`config.mk`:
```
export PLATFORM = asap7
export DESIGN_NAME = rf_write_arbiter
export DESIGN_NICKNAME = d
export VERILOG_FILES = /design/src/rtl/rf_arb_pkg.sv /design/src/rtl/rf_wr_slot.sv /design/src/rtl/rf_write_arbiter.sv
export SDC_FILE = /design/constraint.sdc
export NUM_CORES = 1
export LEC_CHECK = 0
export BUFFER_PORTS_ARGS = -buffer_cell BUFx3_ASAP7_75t_R
export CAP_MARGIN = 20
export CORE_MARGIN = 1
export CORE_UTILIZATION = 52
export CORNER = TC
export CTS_CLUSTER_DIAMETER = 30
export DETAILED_ROUTE_END_ITERATION = 8
export GPL_TIMING_DRIVEN = 0
export PLACE_DENSITY = 0.81
export SYNTH_ARGS = -nofsm -noshare
export SYNTH_HDL_FRONTEND = slang
export SYNTH_SLANG_ARGS = --single-unit
```
`constraint.sdc`:
```
# times in ps, capacitances in fF
create_clock -name clk -period 445 [get_ports clk]
set_input_delay 89 -clock clk [delete_from_list [all_inputs] [get_ports clk]]
set_output_delay 89 -clock clk [all_outputs]
set_load 0.5 [all_outputs]
```
`src/rtl/rf_arb_pkg.sv`:
```
// Shared types for the register-file write-port arbiter.
package rf_arb_pkg;

  localparam int unsigned RF_RAW = 4;
  localparam int unsigned RF_DW  = 8;

  typedef logic [RF_RAW-1:0] rf_addr_t;
  typedef logic [RF_DW-1:0]  rf_data_t;

  typedef struct packed {
    rf_addr_t addr;
    rf_data_t data;
  } wr_req_t;

  typedef enum logic {
    SRC_ALU = 1'b0,
    SRC_LD  = 1'b1
  } src_e;

  function automatic src_e other_src(input src_e s);
    return (s == SRC_ALU) ? SRC_LD : SRC_ALU;
  endfunction

endpackage

```
`src/rtl/rf_wr_slot.sv`:
```
// One-entry holding slot for a pending register-file write.
// A load on the same edge as a clear wins, so a draining slot can refill
// without a bubble.
module rf_wr_slot #(
  parameter int unsigned W = 12
) (
  input  logic         clk,
  input  logic         rst_n,
  input  logic         i_load,
  input  logic         i_clear,
  input  logic [W-1:0] i_d,
  output logic         o_valid,
  output logic [W-1:0] o_q
);

  // Capture on load, drop on clear; load takes priority over clear.
  always_ff @(posedge clk or negedge rst_n) begin
    if (!rst_n) begin
      o_valid <= 1'b0;
      o_q     <= '0;
    end else if (i_load) begin
      o_valid <= 1'b1;
      o_q     <= i_d;
    end else if (i_clear) begin
      o_valid <= 1'b0;
    end
  end

endmodule

```
`src/rtl/rf_write_arbiter.sv`:
```
// Two-source (ALU / load) arbiter onto the register file's single write port.
// Each source owns a one-entry slot; a round-robin pick drains the slots into
// a registered write port, except that same-address entries drain oldest first.
module rf_write_arbiter
  import rf_arb_pkg::*;
#(
  parameter int unsigned RAW = RF_RAW,
  parameter int unsigned DW  = RF_DW
) (
  input  logic                clk,
  input  logic                rst_n,
  input  logic                alu_req_i,
  input  logic [RAW-1:0]      alu_addr_i,
  input  logic [DW-1:0]       alu_data_i,
  output logic                alu_gnt_o,
  input  logic                ld_req_i,
  input  logic [RAW-1:0]      ld_addr_i,
  input  logic [DW-1:0]       ld_data_i,
  output logic                ld_gnt_o,
  output logic                wen_o,
  output logic [RAW-1:0]      waddr_o,
  output logic [DW-1:0]       wdata_o,
  output logic [(1<<RAW)-1:0] busy_o,
  output logic                idle_o
);

  localparam int unsigned NREG = 1 << RAW;

  typedef struct packed {
    logic [RAW-1:0] addr;
    logic [DW-1:0]  data;
  } slot_t;

  logic  w_alu_v, w_ld_v;
  slot_t w_alu_q, w_ld_q, w_alu_d, w_ld_d, w_win_q;
  logic  w_alu_acc, w_ld_acc, w_alu_win, w_ld_win, w_any;
  src_e  w_sel;
  src_e  r_last;
  logic  r_ld_older;

  assign w_alu_d = '{addr: alu_addr_i, data: alu_data_i};
  assign w_ld_d  = '{addr: ld_addr_i,  data: ld_data_i};

  rf_wr_slot #(.W($bits(slot_t))) u_alu_slot (
    .clk     (clk),
    .rst_n   (rst_n),
    .i_load  (w_alu_acc),
    .i_clear (w_alu_win),
    .i_d     (w_alu_d),
    .o_valid (w_alu_v),
    .o_q     (w_alu_q)
  );

  rf_wr_slot #(.W($bits(slot_t))) u_ld_slot (
    .clk     (clk),
    .rst_n   (rst_n),
    .i_load  (w_ld_acc),
    .i_clear (w_ld_win),
    .i_d     (w_ld_d),
    .o_valid (w_ld_v),
    .o_q     (w_ld_q)
  );

  // Pick the slot to issue: single valid wins, same-address goes oldest-first,
  // otherwise alternate away from the previous winner.
  always_comb begin
    w_any = w_alu_v | w_ld_v;
    w_sel = SRC_ALU;
    if (w_alu_v && w_ld_v) begin
      if (w_alu_q.addr == w_ld_q.addr) w_sel = r_ld_older ? SRC_LD : SRC_ALU;
      else                             w_sel = other_src(r_last);
    end else if (w_ld_v) begin
      w_sel = SRC_LD;
    end
    w_alu_win = w_any && (w_sel == SRC_ALU);
    w_ld_win  = w_any && (w_sel == SRC_LD);
    w_win_q   = (w_sel == SRC_LD) ? w_ld_q : w_alu_q;
  end

  assign alu_gnt_o = !w_alu_v || w_alu_win;
  assign ld_gnt_o  = !w_ld_v  || w_ld_win;
  assign w_alu_acc = alu_req_i && alu_gnt_o;
  assign w_ld_acc  = ld_req_i  && ld_gnt_o;

  // Age flag: set only when ALU accepts while an LD entry stays behind;
  // any other accept leaves ALU as the older (or tie-winning) entry.
  always_ff @(posedge clk or negedge rst_n) begin
    if (!rst_n)                        r_ld_older <= 1'b0;
    else if (w_alu_acc && w_ld_acc)    r_ld_older <= 1'b0;
    else if (w_alu_acc)                r_ld_older <= w_ld_v && !w_ld_win;
    else if (w_ld_acc)                 r_ld_older <= 1'b0;
  end

  // Registered write port; address/data hold when nothing issues.
  always_ff @(posedge clk or negedge rst_n) begin
    if (!rst_n) begin
      wen_o   <= 1'b0;
      waddr_o <= '0;
      wdata_o <= '0;
      r_last  <= SRC_LD;
    end else if (w_any) begin
      wen_o   <= 1'b1;
      waddr_o <= w_win_q.addr;
      wdata_o <= w_win_q.data;
      r_last  <= w_sel;
    end else begin
      wen_o   <= 1'b0;
    end
  end

  // Busy decode covers both slots and the write currently on the port.
  always_comb begin
    busy_o = '0;
    if (w_alu_v) busy_o = busy_o | (NREG'(1) << w_alu_q.addr);
    if (w_ld_v)  busy_o = busy_o | (NREG'(1) << w_ld_q.addr);
    if (wen_o)   busy_o = busy_o | (NREG'(1) << waddr_o);
  end

  assign idle_o = !w_alu_v && !w_ld_v && !wen_o;

endmodule

```
# Word level (Yosys, flattened, before mapping)
# Index checks and enable logic that the tools add are counted.
[classes]
n_eq_ne = 1
shifts = 3
n_mux = 17
bitwise = 4
reduce_logical = 18
[op_table]
columns = ["operator", "count"]
rows = [
  ["$mux W16", 3],
  ["$shl A1 B4 Y16 const A", 3],
  ["$or A16 B16 Y16", 2],
  ["$mux W1", 13],
  ["$mux W12", 1],
  ["$logic_and A1 B1 Y1", 9],
  ["$eq A4 B4 Y1", 1],
  ["$logic_not A1 Y1", 4],
  ["$reduce_bool A2 Y1", 2],
  ["$reduce_bool A3 Y1", 1],
  ["$logic_or A1 B1 Y1", 2],
  ["$not A1 Y1", 1],
  ["$or A1 B1 Y1", 1],
]
[word_totals]
register_bits = 41
in_bits = 28
output_inout_bits = 32
elab_cells = 52

# Longest topological paths before layout
# Gate-level depths: netlist of the first run.
[depth]
word_depth = 9
mapped_depth = 8
depth_no_buf = 5

# By module
# From an unflattened synthesis of the first run, not the netlist that was laid out.
[hier_totals]
hier_cells = 290
area_unflattened_um2 = 37.791
[by_module_without_submodules]
columns = ["module", "instances", "cells_each", "area_per_inst_um2", "seq_area_each_um2"]
rows = [
  ["rf_write_arbiter", 1, 180, 21.403, 5.686],
  ["rf_wr_slot", 2, 55, 8.194, 4.928],
]

# Worst setup path after synthesis of the first run
# Ideal clock, no wire load.
[synth_timing]
kind = "register to output"
start = "register u_alu_slot.o_q[8]"
end = "output ld_gnt_o"
t_arrival_ps = 258.7
required_time_ps = 356.0
path_slack_ps = 97.3
stages_incl_launch_ff = 9
n_path_buf = 3
path_cell_list = "DFFASRHQNx1 BUFx6f XOR2x2 OR4x1 AO21x2 BUFx6f NOR2x2 BUFx6f INVx1"
[synth_between]
elab_chain_cells = 5
[synth_rtl]
columns = ["element", "line_no", "source"]
rows = [
  ["start, declared", "rf_wr_slot.sv:13", "output logic [W-1:0] o_q"],
  ["start signal, assigned", "rf_wr_slot.sv:23", "o_q <= i_d;"],
  ["$eq A4 B4 Y1", "rf_write_arbiter.sv:70", "if (w_alu_q.addr == w_ld_q.addr) w_sel = r_ld_older ? SRC_LD : SRC_ALU;"],
  ["$mux W1", "rf_write_arbiter.sv:70", ""],
  ["$mux W1", "rf_write_arbiter.sv:69", "if (w_alu_v && w_ld_v) begin"],
  ["$logic_and A1 B1 Y1", "rf_write_arbiter.sv:76", "w_ld_win = w_any && (w_sel == SRC_LD);"],
  ["$logic_or A1 B1 Y1", "rf_write_arbiter.sv:81", "assign ld_gnt_o = !w_ld_v || w_ld_win;"],
  ["end, declared", "rf_write_arbiter.sv:19", "output logic ld_gnt_o,"],
]
# No other way between the ends.

# Worst setup path after layout of the first run
[layout_timing]
start = "register u_alu_slot.o_q[8]"
end = "output alu_gnt_o"
[layout_between]
elab_chain_cells = 6
[layout_rtl]
columns = ["element", "line_no", "source"]
rows = [
  ["$eq A4 B4 Y1", "rf_write_arbiter.sv:70", ""],
  ["$mux W1", "rf_write_arbiter.sv:70", ""],
  ["$mux W1", "rf_write_arbiter.sv:69", ""],
  ["$not A1 Y1", "rf_write_arbiter.sv:75", "w_alu_win = w_any && (w_sel == SRC_ALU);"],
  ["$logic_and A1 B1 Y1", "rf_write_arbiter.sv:75", ""],
  ["$logic_or A1 B1 Y1", "rf_write_arbiter.sv:80", "assign alu_gnt_o = !w_alu_v || w_alu_win;"],
  ["end, declared", "rf_write_arbiter.sv:15", "output logic alu_gnt_o,"],
]
# No other way between the ends.

==> run metrics, run 1 <==
Die Ht=10.5 µm; Core Region=71.0 µm²; static leakage=about 32 nW; reg2reg setup slack=113 ps; Synth top area share=about two fifths; first-pass GRT wire length=between 1 and 1.5 mm; Clock Tree Buf Depth=2; Synth Flop Type=DFFASRHQNx1; Tot GR Track Use=a little under a tenth; drt drc=0; Worst setup SP type=register; Slew Limit Fails=0; FFs w/ async S/R, synth=100%; WP data arrival=about 350 ps; clock-pin transition on the worst setup and hold timing paths=~36 ps; Die ar.=110 µm²; synthesized area per cell=0.142 µm²; Final min period=434 ps; via count=between 2000 and 3000; postcts setup bufs=3; die width=10.5 µm; # setup viols final=0; Worst Hold Class=input port to asynchronous set/reset pin; area grow syn2layout=24.8%; vias per cell=about 6.8; reg2reg path depth=8; Critical Path End Type=output pin; CP required=~360 ps; maximum VDD drop=~3.0 mV; CTS Hold Bufs=0; wire per inst=between 1.5 and 2 µm; unrepaired setup endpoints after global routing=false; DRT iter0 DRCs=around 100; Final Hold Vio Count=0; starting density of the core=53.1%; Clock Skews=between 5 and 6 ps; FMAX=2.30 GHz; GPL Wtd Cong=0.549; layout cell share with drive strength beyond 1=32.3%; CTS root buf=BUFx2; hold_ws=40.4 ps; port bufs=57; cell with the most instances after synthesis=INVx1; final core utilization=66.3%; final period utilization=97.6%; Skew-Pair Late Insertion Delay=between 50 and 60 ps; Max Cap Viol=0; number of antenna repair diodes=0; # IOs=60; Seq. cell area=roughly 16 µm²; crit path kind=register to output pin; DRT Wirelength=801 µm; Crit Path Max Fanout=13; number of gates resized after CTS=0; leading area contributor after synthesis=DFFASRHQNx1; run status=finished, final reports clean; vias in the first global route=between 2000 and 3000; Seq cells post-synth=41; H-tree levels=2; Synth top cells by count=INVx1, DFFASRHQNx1, OAI22x1; Seq/Total Area, Yosys=between 40% and 50%; Initial DRT Pass Iterations=4; ANT nets after route=0; reg2reg start=u_alu_slot.o_q[10]; clk sinks=41; global route overflow=0; cell count after synthesis=265; synth warn=1; Synth cell types=31; top area cells in the synthesized netlist=DFFASRHQNx1, OAI22x1, AO221x1; site row count=31; Post-Syn Area=roughly 38 µm²; fillcell total=between 400 and 500; multi-input logic area=18.4 µm²; final net count=399; power density over the cells=about 12000 nW/µm²; Setup TNS=0 ps; Reg2Reg Capture Point=u_ld_slot.o_q[11]; largest net degree at the start of global routing=42; worst slew pin tran=136 ps; Final HPWL DP=620 µm; cts bufs inserted=5; Slew HR=57.6%; CTS tree=built
-- worst max-delay path by stage --
stage	from	endpoint	slack [ps]	depth (start not counted)
floorplan	u_alu_slot.o_q[8]	ld_gnt_o	97	8
global placement	u_alu_slot.o_q[8]	ld_gnt_o	59	9
detailed placement	u_alu_slot.o_q[8]	ld_gnt_o	56	9
CTS	u_alu_slot.o_q[8]	alu_gnt_o	3	8
global route	u_alu_slot.o_q[8]	alu_gnt_o	0.2	7
finish	u_alu_slot.o_q[8]	alu_gnt_o	11	7
-- kinds of logic after synthesis --
group,count (synthesis),synth area share (%)
compound gates,80,27.8
other cells,1,0.116
xor+xnor,8,3.41
flops,41,41.3
simple gates,74,17.5
buf+inv,61,9.87
-- where the power goes --
group | switching [mW] | total [mW] | internal [mW]
Sequential | 0.0360 | 0.194 | 0.158
Combinational | 0.163 | 0.335 | 0.171
Clock | 0.0353 | 0.0555 | 0.0201
-- metrics by stage --
step	cell area, µm²	total power [mW]	setup WS [ps]	cells
after global placement	46.2	0.525	58.9	424
final	47.0	0.585	10.6	433
after floorplan	39.4	0.437	97.3	305
after CTS	47.1	0.586	2.63	434
after global routing	47.0	0.606	0.186	433
after detailed placement	46.2	0.530	56.4	424
-- layout make-up --
class / instances / share of cell area (%)
clock buffers: 6 / 1.15
multi-input cells: 162 / 39.1
tie cells: 41 / 3.81
clock inverters: 1 / 0.186
repair buffers: 60 / 11.2
flip-flops and latches: 41 / 33.1
plain buffers: 18 / 3.81
well taps: 62 / 3.84
inverters: 42 / 3.91
-- cell usage in the layout (no fill, tap or decap) --
cell,n
AO21x2,1
BUFx6f,5
INVx4,1
OAI21x1,1
OA211x2,1
OR3x1,1
AOI21x1,3
AND2x2,14
AO221x1,15
OR4x1,1
AND5x1,1
NAND2x1,25
OA22x2,2
BUFx3,65
AO32x1,9
OR2x2,4
AO222x2,3
TIEHIx1,41
OAI22x1,30
INVx1,42
BUFx2,12
XNOR2x2,4
AO22x1,1
XOR2x2,4
BUFx4f,1
AND3x1,15
OA21x2,1
AO21x1,13
AND4x1,2
BUFx8,1
NOR2x1,10
NOR2x2,1
DFFASRHQNx1,41
-- flip-flops by register name, summed over array words and instances, names as in the netlist --
signal              count
u_alu_slot.o_q         12
r_ld_older              1
u_alu_slot.o_valid      1
wdata_o                 8
u_ld_slot.o_valid       1
u_ld_slot.o_q          12
r_last                  1
waddr_o                 4
wen_o                   1
-- metal layers --
layer / GRT usage [%] / wire, µm
M7: 0 / 0
M5: 2.64 / 31
M6: 0 / 0
M2: 18.6 / 263
M4: 2.61 / 98
M3: 19.9 / 408
-- worst max-delay path: stages (launching register included) --
cell,delay [ps]
DFFASRHQNx1,71
BUFx6f,28
XOR2x2,28
OR4x1,38
AO21x2,32
AND2x2,50
INVx1,19
BUFx3,20
No activity file was read; power rests on OpenSTA's default activity.
==> run 2: changes to the inputs <==
- CELL_PAD_IN_SITES_DETAIL_PLACEMENT: not set -> 1
- CELL_PAD_IN_SITES_GLOBAL_PLACEMENT: not set -> 1
- CORE_UTILIZATION: 52 -> 44
- PLACE_DENSITY: 0.81 -> 0.85
- SLEW_MARGIN: not set -> 0
==> run metrics, run 2 (synthesis gave the netlist of run 1 again) <==
run status=finished, final reports clean; reg2reg start=u_alu_slot.o_q[9]; Slew HR=approximately 59%; post-placement setup slack=63.2 ps; site row count=33; vias per cell=6.84; crit path kind=register to output pin; final net count=between 400 and 500; fillcell total=615; Critical Path Source=u_alu_slot.o_q[8]; port bufs=57; Setup WS post-layout=12.7 ps; layout cell share with drive strength beyond 1=between 30% and 40%; Logic pwr share=roughly three fifths; placed cell count=428; reg2reg setup slack=around 110 ps; ANT nets after route=0; number of antenna repair diodes=0; clock-pin transition on the worst setup and hold timing paths=approximately 39 ps; Final min period=roughly 430 ps; first-pass GRT wire length=1.42 mm; Power, Total=between 500 and 600 µW; Crit Path Max Fanout=10; # IOs=60; Worst setup SP type=register; multi-input logic area=approximately 18 µm²; CP max stage cell=DFFASRHQNx1; Max Cap Viol=0; Reg2Reg Capture Point=u_ld_slot.o_q[11]; Critical Path Most Common Cell=BUFx6f; CTS root buf=BUFx2; global route overflow=0; cell area after layout=47.3 µm²; Skew-Pair Late Insertion Delay=around 55 ps; H-tree levels=2; commonest non-fill, non-tap cell in the layout=BUFx3; # setup viols final=0; postcts setup bufs=6; FMAX=2.31 GHz; Seq. cell area=around 16 µm²; CP delay by family, top=buffers and inverters; cts bufs inserted=5; CTS Hold Bufs=0; Seq pwr share=33.1%; CP required=between 300 and 400 ps; number of gates resized after CTS=0; Initial DRT Pass Iterations=4; CTS tree=built; unrepaired setup endpoints after global routing=false; largest net degree at the start of global routing=42; top flop regs=u_alu_slot.o_q x12, u_ld_slot.o_q x12, wdata_o x8; Die ar.=127 µm²; Clock Tree Buf Depth=2; wire per inst=around 2 µm; Critical path buffers and inverters=5; most frequent cells in the layout=BUFx3, INVx1, DFFASRHQNx1, TIEHIx1, OAI22x1; drt drc=0; Tot GR Track Use=just under 9%; Final Hold Vio Count=0; static leakage=between 30 and 40 nW; WP data arrival=about 340 ps; clock power share=slightly below 9%; maximum VDD drop=just under 3 mV; Critical Path End Type=output pin; Worst Hold Class=input port to asynchronous set/reset pin; Setup TNS=0 ps; Layout Cells excl Fill=440; Net Switching=239 µW; Die Ht=11.3 µm; Internal Pwr Total=roughly 350 µW; Clock Skews=between 5 and 6 ps; via count=approximately 3000; area grow syn2layout=25.6%; crit-path max cell delay=about 70 ps; DRT Wirelength=between 800 and 900 µm; GPL Wtd Cong=approximately 0.58; Slew Limit Fails=0; starting density of the core=between 40% and 50%; critical path, cell by cell=BUFx6f > XOR2x2 > OR4x1 > AO21x2 > BUFx6f > NOR2x2 > BUFx6f > INVx1 > BUFx3; clk sinks=41; worst slew pin tran=131 ps; final period utilization=a little over nine tenths; Post-DP Area=46.3 µm²; Core Region=roughly 82 µm²; DRT iter0 DRCs=74; Sw Share=approximately two fifths; Final HPWL DP=a little under 700 µm; reg2reg path depth=9; power density over the cells=around 12000 nW/µm²; vias in the first global route=between 2000 and 3000; die width=~11 µm
==> run 2: area by class of cell <==
type / count / share of cell area (%)
buffer: 18 / 3.79
clock buffer: 6 / 0.924
clock inverter: 1 / 0.216
inverter: 42 / 3.88
multi-input combinational: 162 / 38.8
sequential: 41 / 32.9
tap: 66 / 4.07
tie: 41 / 3.79
timing repair buffer: 63 / 11.6
==> run 2: worst max path at each step <==
stage	slack, ps	depth (start not counted)	end
after floorplan	97	8	ld_gnt_o
after global placement	64	8	ld_gnt_o
after detailed placement	63	9	ld_gnt_o
after CTS	3	8	alu_gnt_o
after global routing	0.3	7	alu_gnt_o
final	13	9	ld_gnt_o
==> run 2: stage by stage <==
stage,util [%],hold WS [ps]
6_report,57.8,41.6
5_1_grt,57.8,41.9
4_1_cts,58.0,44.6
3_5_place_dp,56.6,57.7
3_3_place_gp,56.6,57.2
2_1_floorplan,-,55.2
==> run 2: layer usage <==
| metal | routed length, µm | vias to the layer above | track usage [%] |
|---|---|---|---|
| M7 | 0 | - | 0 |
| M6 | 0 | 0 | 0 |
| M5 | 24 | 0 | 2.45 |
| M4 | 98 | 31 | 2.23 |
| M3 | 437 | 238 | 18.0 |
| M2 | 324 | 1637 | 20.1 |
| M1 | - | 1104 | - |
==> run 2: power groups by stage <==
| stage | Sequential, mW | Combinational (mW) | Clock [mW] |
|---|---|---|---|
| global route | 0.198 | 0.357 | 0.0550 |
| finish | 0.194 | 0.342 | 0.0510 |
| floorplan | 0.194 | 0.244 | 0 |
| CTS | 0.195 | 0.343 | 0.0518 |
| detailed placement | 0.201 | 0.334 | 0 |
| global placement | 0.199 | 0.328 | 0 |
==> run 2: worst reg2reg max path: cells and delay by family (launching register included) <==
family          cells  stage delay [ps]
simple gates        2               59
buf+inv             4              108
xor+xnor            1               32
flops               1               65
compound gates      2               46
==> run 3: changes to the inputs <==
- REMOVE_ABC_BUFFERS: not set -> 1
==> run metrics, run 3 (synthesis gave the netlist of run 1 again) <==
final net count=roughly 390; site row count=33; die width=between 10 and 15 µm; wire per inst=2.01 µm; CTS tree=built; reg2reg path depth=5; Clock Skews=just over 5 ps; unrepaired setup endpoints after global routing=false; Seq pwr share=about 36%; Final min period=~430 ps; Final Hold Vio Count=0; drt drc=0; commonest non-fill, non-tap cell in the layout=BUFx3; clock-pin transition on the worst setup and hold timing paths=roughly 38 ps; Critical Path End Type=output pin; port bufs=between 50 and 60; Slew Limit Fails=0; DRT Wirelength=just under 900 µm; run status=finished, final reports clean; Worst Hold Class=input port to asynchronous set/reset pin; Worst setup SP type=register; via count=between 2000 and 3000; Internal Pwr Total=345 µW; FMAX=2.32 GHz; Final HPWL DP=634 µm; Skew-Pair Late Insertion Delay=55 ps; Sw Share=a little over 40%; cts bufs inserted=5; Clock Tree Buf Depth=2; WP data arrival=343 ps; largest net degree at the start of global routing=between 40 and 50; CTS root buf=BUFx2; worst slew pin tran=about 160 ps; CP required=approximately 360 ps; Setup TNS=0 ps; Crit Path Max Fanout=13; H-tree levels=2; crit path kind=register to output pin; Net Switching=between 200 and 250 µW; maximum VDD drop=roughly 2.7 mV; vias per cell=approximately 6.8; starting density of the core=roughly 46%; GPL Wtd Cong=about 0.54; power density over the cells=12500 nW/µm²; layout cell share with drive strength beyond 1=31.6%; Die ar.=approximately 130 µm²; hold_ws=about 43 ps; vias in the first global route=approximately 2900; Max Cap Viol=0; ANT nets after route=0; most frequent cells in the layout=BUFx3, INVx1, DFFASRHQNx1, TIEHIx1, OAI22x1; area grow syn2layout=23.8%; Power, Total=~580 µW; Initial DRT Pass Iterations=4; # setup viols final=0; global route overflow=0; final period utilization=97.0%; DRT iter0 DRCs=84; clk sinks=between 40 and 50; Core Region=81.8 µm²; top flop regs=u_alu_slot.o_q x12, u_ld_slot.o_q x12, wdata_o x8; # IOs=60; number of antenna repair diodes=0; Logic pwr share=between 50% and 60%; first-pass GRT wire length=between 1 and 1.5 mm; Tot GR Track Use=between 8 and 9%; Slew HR=50.5%; clock power share=around 9.9%; static leakage=around 32 nW; Die Ht=around 11 µm
## run 3: cell types whose count changed in the layout (fill, tap and decap cells not counted), sizes merged
cell	change
BUF	-7
## run 3: metal layers
layer / wire length, µm / vias to the layer above / GRT usage (%)
M7: 0 / - / 0
M6: 0 / 0 / 0
M5: 28 / 0 / 2.48
M1: - / 1089 / -
M3: 463 / 191 / 19.6
M2: 297 / 1651 / 17.2
M4: 82 / 28 / 2.71
## run 3: power by group through the flow
stage | Combinational [mW] | Clock, mW | Sequential, mW
2_1_floorplan | 0.199 | 0 | 0.211
3_3_place_gp | 0.279 | 0 | 0.222
3_5_place_dp | 0.285 | 0 | 0.222
4_1_cts | 0.311 | 0.0584 | 0.207
5_1_grt | 0.332 | 0.0612 | 0.211
6_report | 0.318 | 0.0578 | 0.207
## run 3: cell type report
class / instances / area (µm²)
clock inverters: 1 / 0.0729
inverters: 42 / 1.84
clock buffers: 7 / 0.612
flip-flops and latches: 41 / 15.5
repair buffers: 73 / 6.44
well taps: 66 / 1.92
fillers: 611 / 35.1
tie cells: 41 / 1.79
multi-input cells: 162 / 18.4
## run 3: critical path: stages (launching register included)
cell and delay (ps):
DFFASRHQNx1 83, XOR2x2 38, OR4x1 38, AO21x2 45, AND2x4 43, INVx1 15, BUFx3 18
## run 3: timing repair
action                     CTS  global route
setup buffers                9             5
hold buffers                 0             0
resized for setup            1             0
setup endpoints to repair    2             1
pin swaps                    0             1
## run 3: stage by stage
| step | setup WS, ps | instance area, µm² | instances | util, % |
|---|---|---|---|---|
| global placement | 35.4 | 44.6 | 411 | 54.6 |
| floorplan | 83.0 | 37.5 | 286 | - |
| finish | 13.3 | 46.7 | 433 | 57.0 |
| detailed placement | 33.2 | 44.6 | 411 | 54.6 |
| global route | 4.39 | 46.7 | 433 | 57.0 |
| CTS | 6.98 | 46.2 | 428 | 56.5 |
## run 3: path summary, 6_finish.rpt
check / start / to / slack [ps]
max: u_ld_slot.o_q[8] / alu_gnt_o / 13
min: rst_n / u_alu_slot.o_q[5] / 43
max reg2reg: u_ld_slot.o_q[8] / waddr_o[3] / 113
min reg2reg: u_alu_slot.o_q[5] / u_alu_slot.o_q[5] / 55
max in group asynchronous: rst_n / r_last / 333
min in group clk: ld_addr_i[3] / u_ld_slot.o_q[11] / 45
